--- src/rtl/prism_in_filter.sv ---
// Per-channel input conditioner: polarity invert, programmable glitch filter,
// registered rise/fall pulses, sticky edge flags and a registered interrupt.
module prism_in_filter #(
    parameter int CHANNELS = 8,
    parameter int FILT_W   = 4
) (
    input  logic                    clk,
    input  logic                    rst_n,
    input  logic [CHANNELS-1:0]     raw_i,
    input  logic [CHANNELS-1:0]     inv_i,
    input  logic [CHANNELS-1:0]     filt_en_i,
    input  logic [FILT_W-1:0]       filt_len_i,
    input  logic [2*CHANNELS-1:0]   edge_sel_i,
    input  logic [CHANNELS-1:0]     flag_clr_i,
    input  logic [CHANNELS-1:0]     irq_en_i,
    output logic [CHANNELS-1:0]     filt_o,
    output logic [CHANNELS-1:0]     rise_o,
    output logic [CHANNELS-1:0]     fall_o,
    output logic [CHANNELS-1:0]     flag_o,
    output logic                    irq_o
);

    logic [CHANNELS-1:0] r_filt, r_rise, r_fall, r_flag;
    logic                r_irq;
    logic [FILT_W-1:0]   r_cnt [CHANNELS];

    logic [CHANNELS-1:0] w_s, w_filt_d, w_rise_d, w_fall_d, w_flag_d;
    logic                w_irq_d;
    logic [FILT_W-1:0]   w_cnt_d [CHANNELS];

    always_comb begin
        // NOTE: every signal gets a default before any branch, so no path leaves one unassigned and no latch is inferred.
        w_s      = raw_i ^ inv_i;
        w_filt_d = r_filt;
        w_rise_d = '0;
        w_fall_d = '0;
        w_flag_d = '0;
        w_irq_d  = |(r_flag & irq_en_i);
        for (int c = 0; c < CHANNELS; c++) begin
            w_cnt_d[c] = '0;
            // The >= lets a lowered length commit a channel that is already mid-count.
            if (w_s[c] != r_filt[c]) begin
                if (!filt_en_i[c] || (r_cnt[c] >= filt_len_i)) begin
                    w_filt_d[c] = w_s[c];
                    w_rise_d[c] = w_s[c];
                    w_fall_d[c] = ~w_s[c];
                end else begin
                    w_cnt_d[c] = r_cnt[c] + 1'b1;
                end
            end
            w_flag_d[c] = (r_rise[c] & edge_sel_i[2*c])
                        | (r_fall[c] & edge_sel_i[2*c+1])
                        | (r_flag[c] & ~flag_clr_i[c]);
        end
    end

    always_ff @(posedge clk) begin
        // NOTE: sequential state uses non-blocking assignments so every register samples pre-edge values.
        if (!rst_n) begin
            r_filt <= '0;
            r_rise <= '0;
            r_fall <= '0;
            r_flag <= '0;
            r_irq  <= 1'b0;
            // NOTE: the counter array is reset too; a stale partial count would otherwise leak across reset.
            for (int c = 0; c < CHANNELS; c++) r_cnt[c] <= '0;
        end else begin
            r_filt <= w_filt_d;
            r_rise <= w_rise_d;
            r_fall <= w_fall_d;
            r_flag <= w_flag_d;
            r_irq  <= w_irq_d;
            for (int c = 0; c < CHANNELS; c++) r_cnt[c] <= w_cnt_d[c];
        end
    end

    assign filt_o = r_filt;
    assign rise_o = r_rise;
    assign fall_o = r_fall;
    assign flag_o = r_flag;
    assign irq_o  = r_irq;

endmodule
--- config.mk ---
export PLATFORM = asap7
export DESIGN_NAME = prism_in_filter
export DESIGN_NICKNAME = d
export VERILOG_FILES = /design/src/rtl/prism_in_filter.sv
export SDC_FILE = /design/constraint.sdc
export NUM_CORES = 1
export LEC_CHECK = 0
export ABC_AREA = 1
export BUFFER_PORTS_ARGS = -buffer_cell BUFx4_ASAP7_75t_R
export CORE_UTILIZATION = 45
export CORNER = BC
export DETAILED_ROUTE_END_ITERATION = 7
export MAX_ROUTING_LAYER = M5
export PLACE_DENSITY = 0.69
export REMOVE_ABC_BUFFERS = 1
export SETUP_SLACK_MARGIN = 5.0
export SYNTH_ARGS = -nofsm -noshare
export SYNTH_HDL_FRONTEND = slang
export SYNTH_SLANG_ARGS = --single-unit
--- constraint.sdc ---
# times in ps, capacitances in fF
create_clock -name clk -period 210 [get_ports clk]
set_clock_uncertainty 5 [all_clocks]
set_input_delay 21 -clock clk [delete_from_list [all_inputs] [get_ports clk]]
set_output_delay 21 -clock clk [all_outputs]
set_load 0.5 [all_outputs]
==> out/summary.log, run 1 <==
INFO  logic_synthesis ys.warnings.count=1
INFO  sta            crit_path_setup_slack_layout=53.1ps
INFO  final_layout   final_cells=623
INFO  route          postRouteWirelength=908um
INFO  global_routing first_global_vias=3478
INFO  die            initial_util=0.460
INFO  worst_hold_path hold_path_startpoint=filt_en_i[6]
INFO  critical_path  critPathSlowestCell=DFFHQNx1_ASAP7_75t_R
INFO  place          gp_congestion=0.544
INFO  sta            fin_setup_tns=0ps
INFO  sta            fin_crit=157ps
INFO  route          wl_m2=387um
INFO  critical_path  timing.critical_path.from_type=flop
INFO  sta            maxClockFrequency=6370MHz
INFO  clocking       cts_post_setup_buffers_inserted=0
INFO  logic_synthesis netlist-cell-type-count=24
INFO  die            placementRows=40
INFO  clocking       cts.htree.levels=3
INFO  critical_path  register_to_register_setup_slack=53ps
INFO  critical_path  rr_startpoint=r_cnt[1][11]$_SDFF_PP0_
INFO  place          buffer_ports.inserted=94
INFO  final_layout   drive_above_1_share=0.394
INFO  critical_path  cp_cell_sequence=XOR2x2 > NAND2x1 > NOR2x2 > OR2x2 > NOR3x1
INFO  sta            hold-worst-slack=2.00ps
INFO  logic_synthesis postSynthCellCount=432
INFO  route          detailedRoute.firstPassIterationCount=4
INFO  critical_path  worstPathArrival=188ps
INFO  route          detailroute.wirelength.m4=69um
INFO  critical_path  path_class=reg2reg
INFO  route          vias=3542
INFO  die            floorplan.die.width=13.0um
INFO  critical_path  worst_path_largest_cell_delay=51ps
INFO  critical_path  critical_path_buf_inv_count=0
INFO  final_layout   nNetsFinal=600
INFO  logic_synthesis synth.cell_area=54.2um^2
INFO  die            area_of_the_core=118um^2
INFO  logic_synthesis synthesis.area_per_instance=0.125um^2
INFO  clocking       max-clock-path-buffers=2
INFO  critical_path  timing.reg2reg.worst_path_depth=5
INFO  worst_hold_path worst_hold_path_type=in2reg
INFO  route          wire_per_inst=1.46um
INFO  route          route.top_layer_used=M5
INFO  clocking       numCtsBuffers=9
INFO  sta            rsz_0062_raised_after_global_routing=no
INFO  sta            setup-violations-final=0
INFO  critical_path  cp-end-kind=flop
INFO  sta            fin_crit_sh=0.747
INFO  global_routing grt_start_max_net_pins=25
INFO  clocking       clock_sinks=65
INFO  route          vias_per_cell=5.69
INFO  global_routing track_usage=0.0885
INFO  power_and_ir_drop power_density=17400mW/mm^2
INFO  place          detailedPlacementHpwl=720um
INFO  route          drt_first_iter_violations=54
INFO  clocking       cts-hold-fix-buffers=10
INFO  route          drt.antenna.violating_nets=0
INFO  global_routing grt_overflow_total=0
INFO  sta            slew_headroom=0.768
INFO  logic_synthesis ys_seq_elements=65
INFO  place          placed_cells_incl_taps=596
INFO  clocking       path_clk_slew=16ps
INFO  die            design.die.area=168um^2
INFO  clocking       clock_latency_at_the_later_pin_of_the_worst_skew_pair=45ps
INFO  power_and_ir_drop irDropWorstVdd=10.5mV
INFO  critical_path  timing.critical_path.max_delay_family=simple AND/OR/NAND/NOR gates
INFO  final_layout   num_antenna_cells=0
INFO  sta            drv_slew=0
INFO  critical_path  critPathMaxFanout=4
INFO  outcome        outcome=finished, final reports clean
INFO  critical_path  reg2reg_to=r_cnt[1][9]$_SDFF_PP0_
INFO  flow_run       drv.max_cap_violation_count=0
INFO  worst_hold_path timing.hold.worst_path_depth=4
INFO  clocking       clk_root_buffer_cell=BUFx4_ASAP7_75t_R
INFO  clocking       tritoncts=built
INFO  clocking       cts_resized=0
INFO  logic_synthesis seq_area_frac_synth=0.350
INFO  power_and_ir_drop power.leakage=0.0435uW
INFO  die            die_h=13.0um
INFO  place          place_ws=39.6ps
INFO  route          wl_m3=407um
INFO  final_layout   areaGrowthSynthToFinish=24.4%
INFO  global_routing grt_pass1_wl=1.50mm
INFO  die            io-pin-count=95
INFO  critical_path  cp_required=241ps
INFO  sta            hold_viol=0
INFO  route          drc=0
INFO  sta            max_slew.worst_pin.slew=74.2ps
INFO  worst_hold_path hold-path-endpoint=rise_o[6]$_SDFF_PN0_
## final cells by class
cell class | count | area [um^2]
Clock buffer | 14 | 1.90
Clock inverter | 2 | 0.175
Fill cell | 612 | 50.4
Inverter | 82 | 3.69
Multi-Input combinational cell | 274 | 29.9
Sequential cell | 65 | 19.0
Tap cell | 80 | 2.33
Timing Repair Buffer | 106 | 10.5
## sequential cells by signal, summed over array words and instances, names as in the netlist
| name | count |
|---|---|
| r_cnt | 32 |
| fall_o | 8 |
| filt_o | 8 |
| flag_o | 8 |
| rise_o | 8 |
| irq_o | 1 |
## cells in the mapped netlist, drive strengths merged
library cell	instances	area, um^2
AND2	17	1.49
AND3	50	4.46
AO21	16	1.40
AO22	10	1.31
AOI21	9	1.05
AOI211	2	0.350
BUF	11	1.65
DFFHQN	65	19.0
INV	82	3.69
NAND2	43	3.76
NOR2	49	4.75
NOR3	5	0.802
OA21	14	1.43
OAI21	10	1.17
OR2	1	0.0875
XNOR2	22	3.66
XOR2	26	4.17
## tightest hold or removal path: stages
cell and delay, ps:
BUFx4_ASAP7_75t_R 15, NAND2x1_ASAP7_75t_R 12, OAI21x1_ASAP7_75t_R 11, NOR2x1_ASAP7_75t_R 6
## stage by stage
| step | instance area (um^2) | utilization | total power, uW |
|---|---|---|---|
| 2_1_floorplan | 52.5 | - | 685 |
| 3_3_place_gp | 64.5 | 0.548 | 778 |
| 3_5_place_dp | 64.5 | 0.548 | 780 |
| 4_1_cts | 67.3 | 0.572 | 1180 |
| 5_1_grt | 67.4 | 0.572 | 1210 |
| 6_report | 67.4 | 0.572 | 1170 |
## power breakdown
part | internal [uW] | switching, uW
Sequential | 496 | 15.9
Clock | 232 | 175
Combinational | 144 | 111
## cells by family (layout without fill, tap and decap cells)
group / count (synthesis) / after routing / share of synthesized area
AND/OR/NAND/NOR: 165 / 165 / 0.283
buffers and inverters: 93 / 204 / 0.0985
flip-flops: 65 / 65 / 0.350
AO/OA/AOI/OAI: 61 / 61 / 0.124
XOR/XNOR: 48 / 48 / 0.145
## cells in the final DEF (no fill, tap or decap), types with 12 or more instances in the layout
| cell | instances |
|---|---|
| AO21x1_ASAP7_75t_R | 16 |
| XNOR2x2_ASAP7_75t_R | 13 |
| BUFx4_ASAP7_75t_R | 103 |
| AND2x2_ASAP7_75t_R | 17 |
| NOR2x1_ASAP7_75t_R | 41 |
| AND3x1_ASAP7_75t_R | 44 |
| XOR2x2_ASAP7_75t_R | 26 |
| INVx1_ASAP7_75t_R | 75 |
| BUFx2_ASAP7_75t_R | 12 |
| OA21x2_ASAP7_75t_R | 14 |
| DFFHQNx1_ASAP7_75t_R | 65 |
| NAND2x1_ASAP7_75t_R | 43 |
## metal layers
| layer | global-route usage | up-vias |
|---|---|---|
| M2 | 0.154 | 1825 |
| M1 | - | 1534 |
| M5 | 0.0287 | 0 |
| M7 | - | - |
| M4 | 0.0206 | 49 |
| M6 | - | 0 |
| M3 | 0.130 | 134 |
## worst max-delay path by stage
stage	start	end	slack [ps]	depth (start not counted)
floorplan	r_cnt[1][11]$_SDFF_PP0_	r_cnt[1][8]$_SDFF_PP0_	58	5
global placement	filt_len_i[3]	r_cnt[1][8]$_SDFF_PP0_	42	6
detailed placement	filt_len_i[3]	filt_o[7]$_SDFFE_PN0P_	40	6
CTS	r_cnt[1][11]$_SDFF_PP0_	r_cnt[1][9]$_SDFF_PP0_	53	5
global route	r_cnt[1][11]$_SDFF_PP0_	r_cnt[1][9]$_SDFF_PP0_	48	5
finish	r_cnt[1][11]$_SDFF_PP0_	r_cnt[1][9]$_SDFF_PP0_	53	5
Note: power is estimated with default switching activity, not from simulation.
==> run 2, diff against run 1 <==
==> constraint.sdc (replaced) <==
# times in ps, capacitances in fF
create_clock -name clk -period 150 [get_ports clk]
set_clock_uncertainty 5 [all_clocks]
set_input_delay 15 -clock clk [delete_from_list [all_inputs] [get_ports clk]]
set_output_delay 15 -clock clk [all_outputs]
set_load 0.5 [all_outputs]
==> run 2 against run 1 <==
Core utilization up 4.8 points. Highest routed layer unchanged. Clock power grew 54%. Fmax rose by 7.5%. Worst hold slack better by 0.30 ps. Sequential share of layout area decreased by 2.0 points. Largest cell class unchanged. Routed wire length increased by 6.3%. Register-to-register slack got worse by 49 ps. Final area rose by 8.5%.
==> out/summary.log, run 2 (synthesis gave the netlist of run 1 again) <==
INFO  final_layout   final_cells=677 [was 623]
INFO  critical_path  timing.reg2reg.worst_path_depth=5 [unchanged]
INFO  sta            crit_path_setup_slack_layout=4.02ps [was 53.1 ps]
INFO  worst_hold_path hold-path-endpoint=fall_o[7]$_SDFF_PN0_ [was rise_o[6]$_SDFF_PN0_]
INFO  sta            rsz_0062_raised_after_global_routing=yes [was no]
INFO  final_layout   mostFrequentLayoutCell=BUFx4_ASAP7_75t_R [unchanged]
INFO  power_and_ir_drop irDropWorstVdd=15.0mV [was 10.5 mV]
INFO  critical_path  critPathMaxFanout=7 [was 4]
INFO  critical_path  path_class=reg2reg [unchanged]
INFO  place          detailedPlacementHpwl=772um [was 720 um]
INFO  global_routing grt_overflow_total=0 [unchanged]
INFO  die            design.die.area=168um^2 [unchanged]
INFO  die            floorplan.die.width=13.0um [unchanged]
INFO  final_layout   nNetsFinal=654 [was 600]
INFO  route          wl_m2=402um [was 387 um]
INFO  critical_path  cp-end-kind=flop [unchanged]
INFO  global_routing track_usage=0.0958 [was 0.0885]
INFO  route          drt.antenna.violating_nets=0 [unchanged]
INFO  route          detailroute.wirelength.m4=78um [was 69 um]
INFO  place          placed_cells_incl_taps=633 [was 596]
INFO  sta            maxClockFrequency=6850MHz [was 6370 MHz]
INFO  critical_path  worstPathArrival=179ps [was 188 ps]
INFO  clocking       path_clk_slew=16ps [about the same]
INFO  critical_path  reg2reg_to=filt_o[5]$_SDFFE_PN0P_ [was r_cnt[1][9]$_SDFF_PP0_]
INFO  sta            fin_setup_tns=0ps [unchanged]
INFO  power_and_ir_drop power.leakage=0.0508uW [was 0.0435 uW]
INFO  route          vias=3799 [was 3542]
INFO  route          drt_first_iter_violations=52 [was 54]
INFO  flow_run       drv.max_cap_violation_count=0 [unchanged]
INFO  final_layout   drive_above_1_share=0.482 [was 0.394]
INFO  final_layout   max_flop_register=r_cnt [unchanged]
INFO  final_layout   final_core_utilization=0.621 [was 0.572]
INFO  die            placementRows=40 [unchanged]
INFO  sta            fin_crit=146ps [was 157 ps]
INFO  critical_path  critPathSlowestCell=DFFHQNx1_ASAP7_75t_R [unchanged]
INFO  critical_path  cp_cell_sequence=XNOR2x2 > NOR2x1 > AOI21x1 > AND2x2 > NOR2x2 [was XOR2x2 > NAND2x1 > NOR2x2 > OR2x2 > NOR3x1]
INFO  power_and_ir_drop power_density=23700mW/mm^2 [was 17400 mW/mm^2]
INFO  worst_hold_path hold_path_startpoint=raw_i[7] [was filt_en_i[6]]
INFO  critical_path  rr_startpoint=r_cnt[1][6]$_SDFF_PP0_ [was r_cnt[1][11]$_SDFF_PP0_]
INFO  clocking       numCtsBuffers=9 [unchanged]
INFO  route          vias_per_cell=5.61 [was 5.69]
INFO  sta            hold-worst-slack=2.30ps [was 2.00 ps]
INFO  global_routing grt_start_max_net_pins=17 [was 25]
INFO  sta            slew_headroom=0.749 [was 0.768]
INFO  route          drc=0 [unchanged]
INFO  final_layout   areaGrowthSynthToFinish=35.0% [was 24.4%]
INFO  clocking       clock_sinks=65 [unchanged]
INFO  sta            max_slew.worst_pin.slew=80.2ps [was 74.2 ps]
INFO  worst_hold_path worst_hold_path_type=in2reg [unchanged]
INFO  die            die_h=13.0um [unchanged]
INFO  sta            setup-violations-final=0 [unchanged]
INFO  clocking       clock_latency_at_the_later_pin_of_the_worst_skew_pair=47ps [was 45 ps]
INFO  worst_hold_path timing.hold.worst_path_depth=4 [unchanged]
INFO  clocking       max-clock-path-buffers=2 [unchanged]
INFO  place          gp_congestion=0.559 [was 0.544]
INFO  die            area_of_the_core=118um^2 [unchanged]
INFO  critical_path  cp_required=183ps [was 241 ps]
INFO  global_routing grt_pass1_wl=1.60mm [was 1.50 mm]
INFO  route          wire_per_inst=1.43um [was 1.46 um]
INFO  clocking       clk_root_buffer_cell=BUFx4_ASAP7_75t_R [unchanged]
INFO  sta            fin_crit_sh=0.973 [was 0.747]
INFO  place          buffer_ports.inserted=94 [unchanged]
INFO  route          postRouteWirelength=965um [was 908 um]
INFO  critical_path  critPathLaunch=r_cnt[1][6]$_SDFF_PP0_ [was r_cnt[1][11]$_SDFF_PP0_]
INFO  clocking       tritoncts=built [unchanged]
INFO  sta            drv_slew=0 [unchanged]
INFO  route          wl_m3=437um [was 407 um]
INFO  final_layout   mostFrequentLayoutCells=BUFx4_ASAP7_75t_R (103), INVx1_ASAP7_75t_R (71), DFFHQNx1_ASAP7_75t_R (54) [was BUFx4_ASAP7_75t_R (103), INVx1_ASAP7_75t_R (75), DFFHQNx1_ASAP7_75t_R (65)]
INFO  route          detailedRoute.firstPassIterationCount=2 [was 4]
INFO  critical_path  worst_path_largest_cell_delay=46ps [was 51 ps]
INFO  clocking       cts.htree.levels=3 [unchanged]
INFO  critical_path  timing.critical_path.from_type=flop [unchanged]
INFO  critical_path  register_to_register_setup_slack=4ps [was 53 ps]
INFO  die            io-pin-count=95 [unchanged]
INFO  place          place_ws=-7.16ps [was 39.6 ps]
INFO  sta            hold_viol=0 [unchanged]
INFO  global_routing first_global_vias=3716 [was 3478]
INFO  die            initial_util=0.460 [unchanged]
INFO  outcome        outcome=finished, final reports clean [unchanged]
INFO  final_layout   num_antenna_cells=0 [unchanged]
INFO  final_layout   largest_register_ff_count=32 [unchanged]
==> run 2: changes by cell type in the layout (fill, tap and decap cells not counted), sizes merged <==
cell	delta
BUF	+54
==> run 2: routing by layer <==
metal,share of wire,track usage
M2,0.42,0.162
M3,0.45,0.143
M4,0.081,0.0244
M5,0.049,0.0306
M6,0,-
M7,0,-
==> run 2: worst max path at each step <==
stage / cells past startpoint / to
after global routing: 5 / rise_o[7]$_SDFF_PN0_
after floorplan: 5 / r_cnt[1][8]$_SDFF_PP0_
after detailed placement: 6 / filt_o[5]$_SDFFE_PN0P_
final: 5 / filt_o[5]$_SDFFE_PN0P_
after global placement: 6 / filt_o[4]$_SDFFE_PN0P_
after CTS: 5 / rise_o[7]$_SDFF_PN0_
==> run 2: stage by stage <==
stage	total power (uW)	cell area, um^2
2_1_floorplan	960	52.5
5_1_grt	1780	73.1
6_report	1740	73.1
3_3_place_gp	1110	68.0
3_5_place_dp	1110	68.0
4_1_cts	1740	72.3
==> run 2: repair_timing <==
action / in CTS / in global routing
setup buffers: 2 / 2
hold buffers: 24 / 0
setup endpoints to repair: 20 / 49
resized for setup: 3 / 18
endpoints found under the hold margin: 16 / 0
pin swaps: 26 / 31
==> run 2: layout make-up <==
type | instances | area [um^2]
Clock buffer | 14 | 2.13
Sequential cell | 65 | 19.1
Tap cell | 80 | 2.33
Clock inverter | 2 | 0.146
Fill cell | 602 | 44.7
Multi-Input combinational cell | 274 | 30.5
Inverter | 82 | 3.75
Timing Repair Buffer | 160 | 15.2
==> run 2: worst max-delay path: cells and delay by family, from the launching register on <==
family | cells | cell delay (ps)
compound gates | 1 | 19
xor+xnor | 1 | 28
flops | 1 | 46
simple gates | 3 | 39
==> run 2: report_power, final <==
part | total (uW) | switching (uW) | internal (uW)
sequential | 713 | 19.2 | 694
combinational | 397 | 169 | 228
clock | 625 | 245 | 380
==> run 3, diff against run 2 <==
--- a/config.mk
+++ b/config.mk
@@ -11,7 +11,7 @@
 export CORNER = BC
 export DETAILED_ROUTE_END_ITERATION = 7
 export MAX_ROUTING_LAYER = M5
-export PLACE_DENSITY = 0.69
+export PLACE_DENSITY = 0.72
 export REMOVE_ABC_BUFFERS = 1
 export SETUP_SLACK_MARGIN = 5.0
 export SYNTH_ARGS = -nofsm -noshare
==> constraint.sdc (replaced) <==
# times in ps, capacitances in fF
create_clock -name clk -period 130 [get_ports clk]
set_clock_uncertainty 5 [all_clocks]
set_input_delay 13 -clock clk [delete_from_list [all_inputs] [get_ports clk]]
set_output_delay 13 -clock clk [all_outputs]
set_load 0.5 [all_outputs]
==> run 3 against run 2 <==
The flow now finishes with violations (setup timing). Die area stayed put. Largest cell class unchanged. Sequential cell count stayed put. Fmax is 0.69% lower. Routed wire length is 6.0% higher. Critical endpoint is now filt_o[4]$_SDFFE_PN0P_.
==> out/summary.log, run 3 (synthesis gave the netlist of run 1 again) <==
INFO  outcome        outcome=finished with violations [was finished, final reports clean]
INFO  outcome        failed_checks=setup timing
INFO  sta            fin_crit=147ps [was 146 ps]
INFO  final_layout   mostFrequentLayoutCells=BUFx4_ASAP7_75t_R (70), BUFx3_ASAP7_75t_R (68), INVx1_ASAP7_75t_R (62) [was BUFx4_ASAP7_75t_R (103), INVx1_ASAP7_75t_R (71), DFFHQNx1_ASAP7_75t_R (54)]
INFO  critical_path  cp_cell_sequence=XNOR2x2 > NOR2x1 > AOI21x1 > AND2x2 > NOR2x2 [unchanged]
INFO  route          wl_m2=380um [was 402 um]
INFO  clocking       clock_latency_at_the_later_pin_of_the_worst_skew_pair=46ps [was 47 ps]
INFO  clocking       clock_sinks=65 [unchanged]
INFO  sta            crit_path_setup_slack_layout=-17.0ps [was 4.02 ps]
INFO  die            io-pin-count=95 [unchanged]
INFO  clocking       clk_root_buffer_cell=BUFx4_ASAP7_75t_R [unchanged]
INFO  route          vias=3945 [was 3799]
INFO  power_and_ir_drop power_switching=497uW [was 433 uW]
INFO  final_layout   areaGrowthSynthToFinish=41.1% [was 35.0%]
INFO  route          vias_per_cell=5.59 [was 5.61]
INFO  final_layout   layout.cell_area.non_filler=76.5um^2 [was 73.1 um^2]
INFO  critical_path  path_class=reg2reg [unchanged]
INFO  critical_path  register_to_register_setup_slack=-17ps [was 4 ps]
INFO  die            floorplan.die.width=13.0um [unchanged]
INFO  final_layout   max_flop_register=r_cnt [unchanged]
INFO  final_layout   mostFrequentLayoutCell=BUFx4_ASAP7_75t_R [unchanged]
INFO  route          wl_m3=500um [was 437 um]
INFO  critical_path  worstPathArrival=181ps [was 179 ps]
INFO  power_and_ir_drop irDropWorstVdd=12.1mV [was 15.0 mV]
INFO  global_routing track_usage=0.103 [was 0.0958]
INFO  power_and_ir_drop power.leakage=0.0549uW [was 0.0508 uW]
INFO  critical_path  endpoint=filt_o[4]$_SDFFE_PN0P_ [was filt_o[5]$_SDFFE_PN0P_]
INFO  clocking       max-clock-path-buffers=2 [unchanged]
INFO  critical_path  critPathMaxFanout=7 [unchanged]
INFO  power_and_ir_drop power.clock.fraction=0.325 [was 0.360]
INFO  die            placementRows=40 [unchanged]
INFO  critical_path  critical_path_buf_inv_count=0 [unchanged]
INFO  flow_run       drv.max_cap_violation_count=0 [unchanged]
INFO  sta            rsz_0062_raised_after_global_routing=yes [unchanged]
INFO  critical_path  critical_path_depth=5 [unchanged]
INFO  sta            fin_setup_tns=-621ps [was 0 ps]
INFO  final_layout   final_cells=706 [was 677]
INFO  clocking       path_clk_slew=15ps [was 16 ps]
INFO  place          placed_cells_incl_taps=649 [was 633]
INFO  clocking       numCtsBuffers=9 [unchanged]
INFO  die            design.die.area=168um^2 [unchanged]
INFO  place          gp_congestion=0.577 [was 0.559]
INFO  critical_path  critPathLaunch=r_cnt[1][2]$_SDFF_PP0_ [was r_cnt[1][6]$_SDFF_PP0_]
INFO  route          route.top_layer_used=M5 [unchanged]
INFO  power_and_ir_drop power_switching_share=0.252 [was 0.249]
INFO  critical_path  cp_required=164ps [was 183 ps]
INFO  route          postRouteWirelength=1.02mm [was 965 um]
INFO  critical_path  rr_startpoint=r_cnt[1][2]$_SDFF_PP0_ [was r_cnt[1][6]$_SDFF_PP0_]
INFO  route          drc=0 [unchanged]
INFO  final_layout   nNetsFinal=683 [was 654]
INFO  sta            drv_slew=0 [unchanged]
INFO  sta            setup-violations-final=58 [was 0]
INFO  power_and_ir_drop internal_power=1470uW [was 1300 uW]
INFO  power_and_ir_drop combinationalPowerShare=0.259 [was 0.229]
INFO  sta            hold_viol=0 [unchanged]
INFO  sta            maxClockFrequency=6800MHz [was 6850 MHz]
INFO  critical_path  critPathSlowestCell=DFFHQNx1_ASAP7_75t_R [unchanged]
INFO  route          detailroute.wirelength.m4=86um [was 78 um]
INFO  global_routing grt_pass1_wl=1.71mm [was 1.60 mm]
INFO  route          detailedRoute.firstPassIterationCount=2 [unchanged]
INFO  final_layout   largest_register_ff_count=32 [unchanged]
INFO  critical_path  reg2reg_to=filt_o[4]$_SDFFE_PN0P_ [was filt_o[5]$_SDFFE_PN0P_]
INFO  route          drt.antenna.violating_nets=0 [unchanged]
INFO  global_routing grt_start_max_net_pins=17 [unchanged]
INFO  sta            fin_crit_sh=1.13 [was 0.973]
INFO  critical_path  cp-end-kind=flop [unchanged]
INFO  critical_path  worst_path_largest_cell_delay=47ps [was 46 ps]
INFO  place          detailedPlacementHpwl=794um [was 772 um]
INFO  sta            hold-worst-slack=1.41ps [was 2.30 ps]
INFO  die            initial_util=0.460 [unchanged]
INFO  power_and_ir_drop power_density=25800mW/mm^2 [was 23700 mW/mm^2]
INFO  global_routing grt_overflow_total=0 [unchanged]
INFO  critical_path  timing.reg2reg.worst_path_depth=5 [unchanged]
INFO  sta            slew_headroom=0.856 [was 0.749]
INFO  power_and_ir_drop sequentialPowerShare=0.417 [was 0.411]
INFO  sta            max_slew.worst_pin.slew=46.2ps [was 80.2 ps]
INFO  route          wire_per_inst=1.45um [was 1.43 um]
INFO  place          buffer_ports.inserted=94 [unchanged]
INFO  place          placement.cell_area=69.5um^2 [was 68.0 um^2]
INFO  clocking       tritoncts=built [unchanged]
INFO  final_layout   drive_above_1_share=0.519 [was 0.482]
INFO  final_layout   num_antenna_cells=0 [unchanged]
INFO  die            die_h=13.0um [unchanged]
INFO  critical_path  timing.critical_path.max_delay_family=flip-flops [unchanged]
INFO  clocking       cts.htree.levels=3 [unchanged]
INFO  die            area_of_the_core=118um^2 [unchanged]
INFO  critical_path  timing.critical_path.from_type=flop [unchanged]
INFO  route          drt_first_iter_violations=48 [was 52]
INFO  global_routing first_global_vias=4009 [was 3716]
INFO  worst_hold_path worst_hold_path_type=in2reg [unchanged]
[run 3: changes by cell type in the layout (fill, tap and decap cells not counted), moves of 9 or more]
cell / before / now
BUFx3_ASAP7_75t_R: 39 / 68
BUFx4_ASAP7_75t_R: 103 / 70
BUFx4f_ASAP7_75t_R: 0 / 25
BUFx6f_ASAP7_75t_R: 3 / 16
INVx1_ASAP7_75t_R: 71 / 62
INVx2_ASAP7_75t_R: 11 / 20
[run 3: power by group through the flow]
stage / clock, uW / combinational (uW) / sequential [uW]
2_1_floorplan: 0 / 256 / 851
3_3_place_gp: 0 / 451 / 848
3_5_place_dp: 0 / 457 / 848
4_1_cts: 647 / 506 / 821
5_1_grt: 669 / 532 / 822
6_report: 639 / 509 / 821
[run 3: timing repair]
item,4_1_cts,5_1_grt
hold endpoints to repair,15,0
setup buffers,17,3
gates resized for setup,57,15
pin swaps,62,18
setup endpoints to repair,88,89
hold buffers,21,0
[run 3: worst min-delay path by stage]
stage,startpoint,endpoint,slack [ps],cells past startpoint
2_1_floorplan,rst_n,filt_o[0]$_SDFFE_PN0P_,7,2
3_3_place_gp,irq_en_i[2],irq_o$_SDFF_PN0_,34,3
3_5_place_dp,irq_en_i[2],irq_o$_SDFF_PN0_,35,3
4_1_cts,filt_en_i[6],filt_o[6]$_SDFFE_PN0P_,0.6,5
5_1_grt,irq_en_i[4],irq_o$_SDFF_PN0_,1,4
6_report,irq_en_i[4],irq_o$_SDFF_PN0_,1,4
[run 3: per-stage QoR]
stage                     utilization  power, uW  worst slack, ps
after floorplan                     -       1110            -21.9
after global placement          0.590       1300            -24.7
after detailed placement        0.590       1310            -27.1
after CTS                       0.643       1970            -17.2
after global routing            0.649       2020            -21.3
final                           0.649       1970            -17.0
[run 3: layer usage]
layer	global-route usage	vias to the layer above
M7	-	-
M6	-	0
M5	0.0348	0
M4	0.0249	57
M3	0.165	160
M2	0.159	2032
M1	-	1696
[run 3: area by class of cell]
type	count	area (um^2)
well taps	80	2.33
repair buffers	189	18.7
inverters	82	3.88
fillers	588	41.3
clock buffers	16	2.00
flip-flops and latches	65	19.1
multi-input cells	274	30.4
[run 3: worst reg2reg max path: stages, from the launching register on]
cell and delay, ps:
DFFHQNx1_ASAP7_75t_R 47, XNOR2x2_ASAP7_75t_R 30, NOR2x1_ASAP7_75t_R 9, AOI21x1_ASAP7_75t_R 19, AND2x2_ASAP7_75t_R 25, NOR2x2_ASAP7_75t_R 7
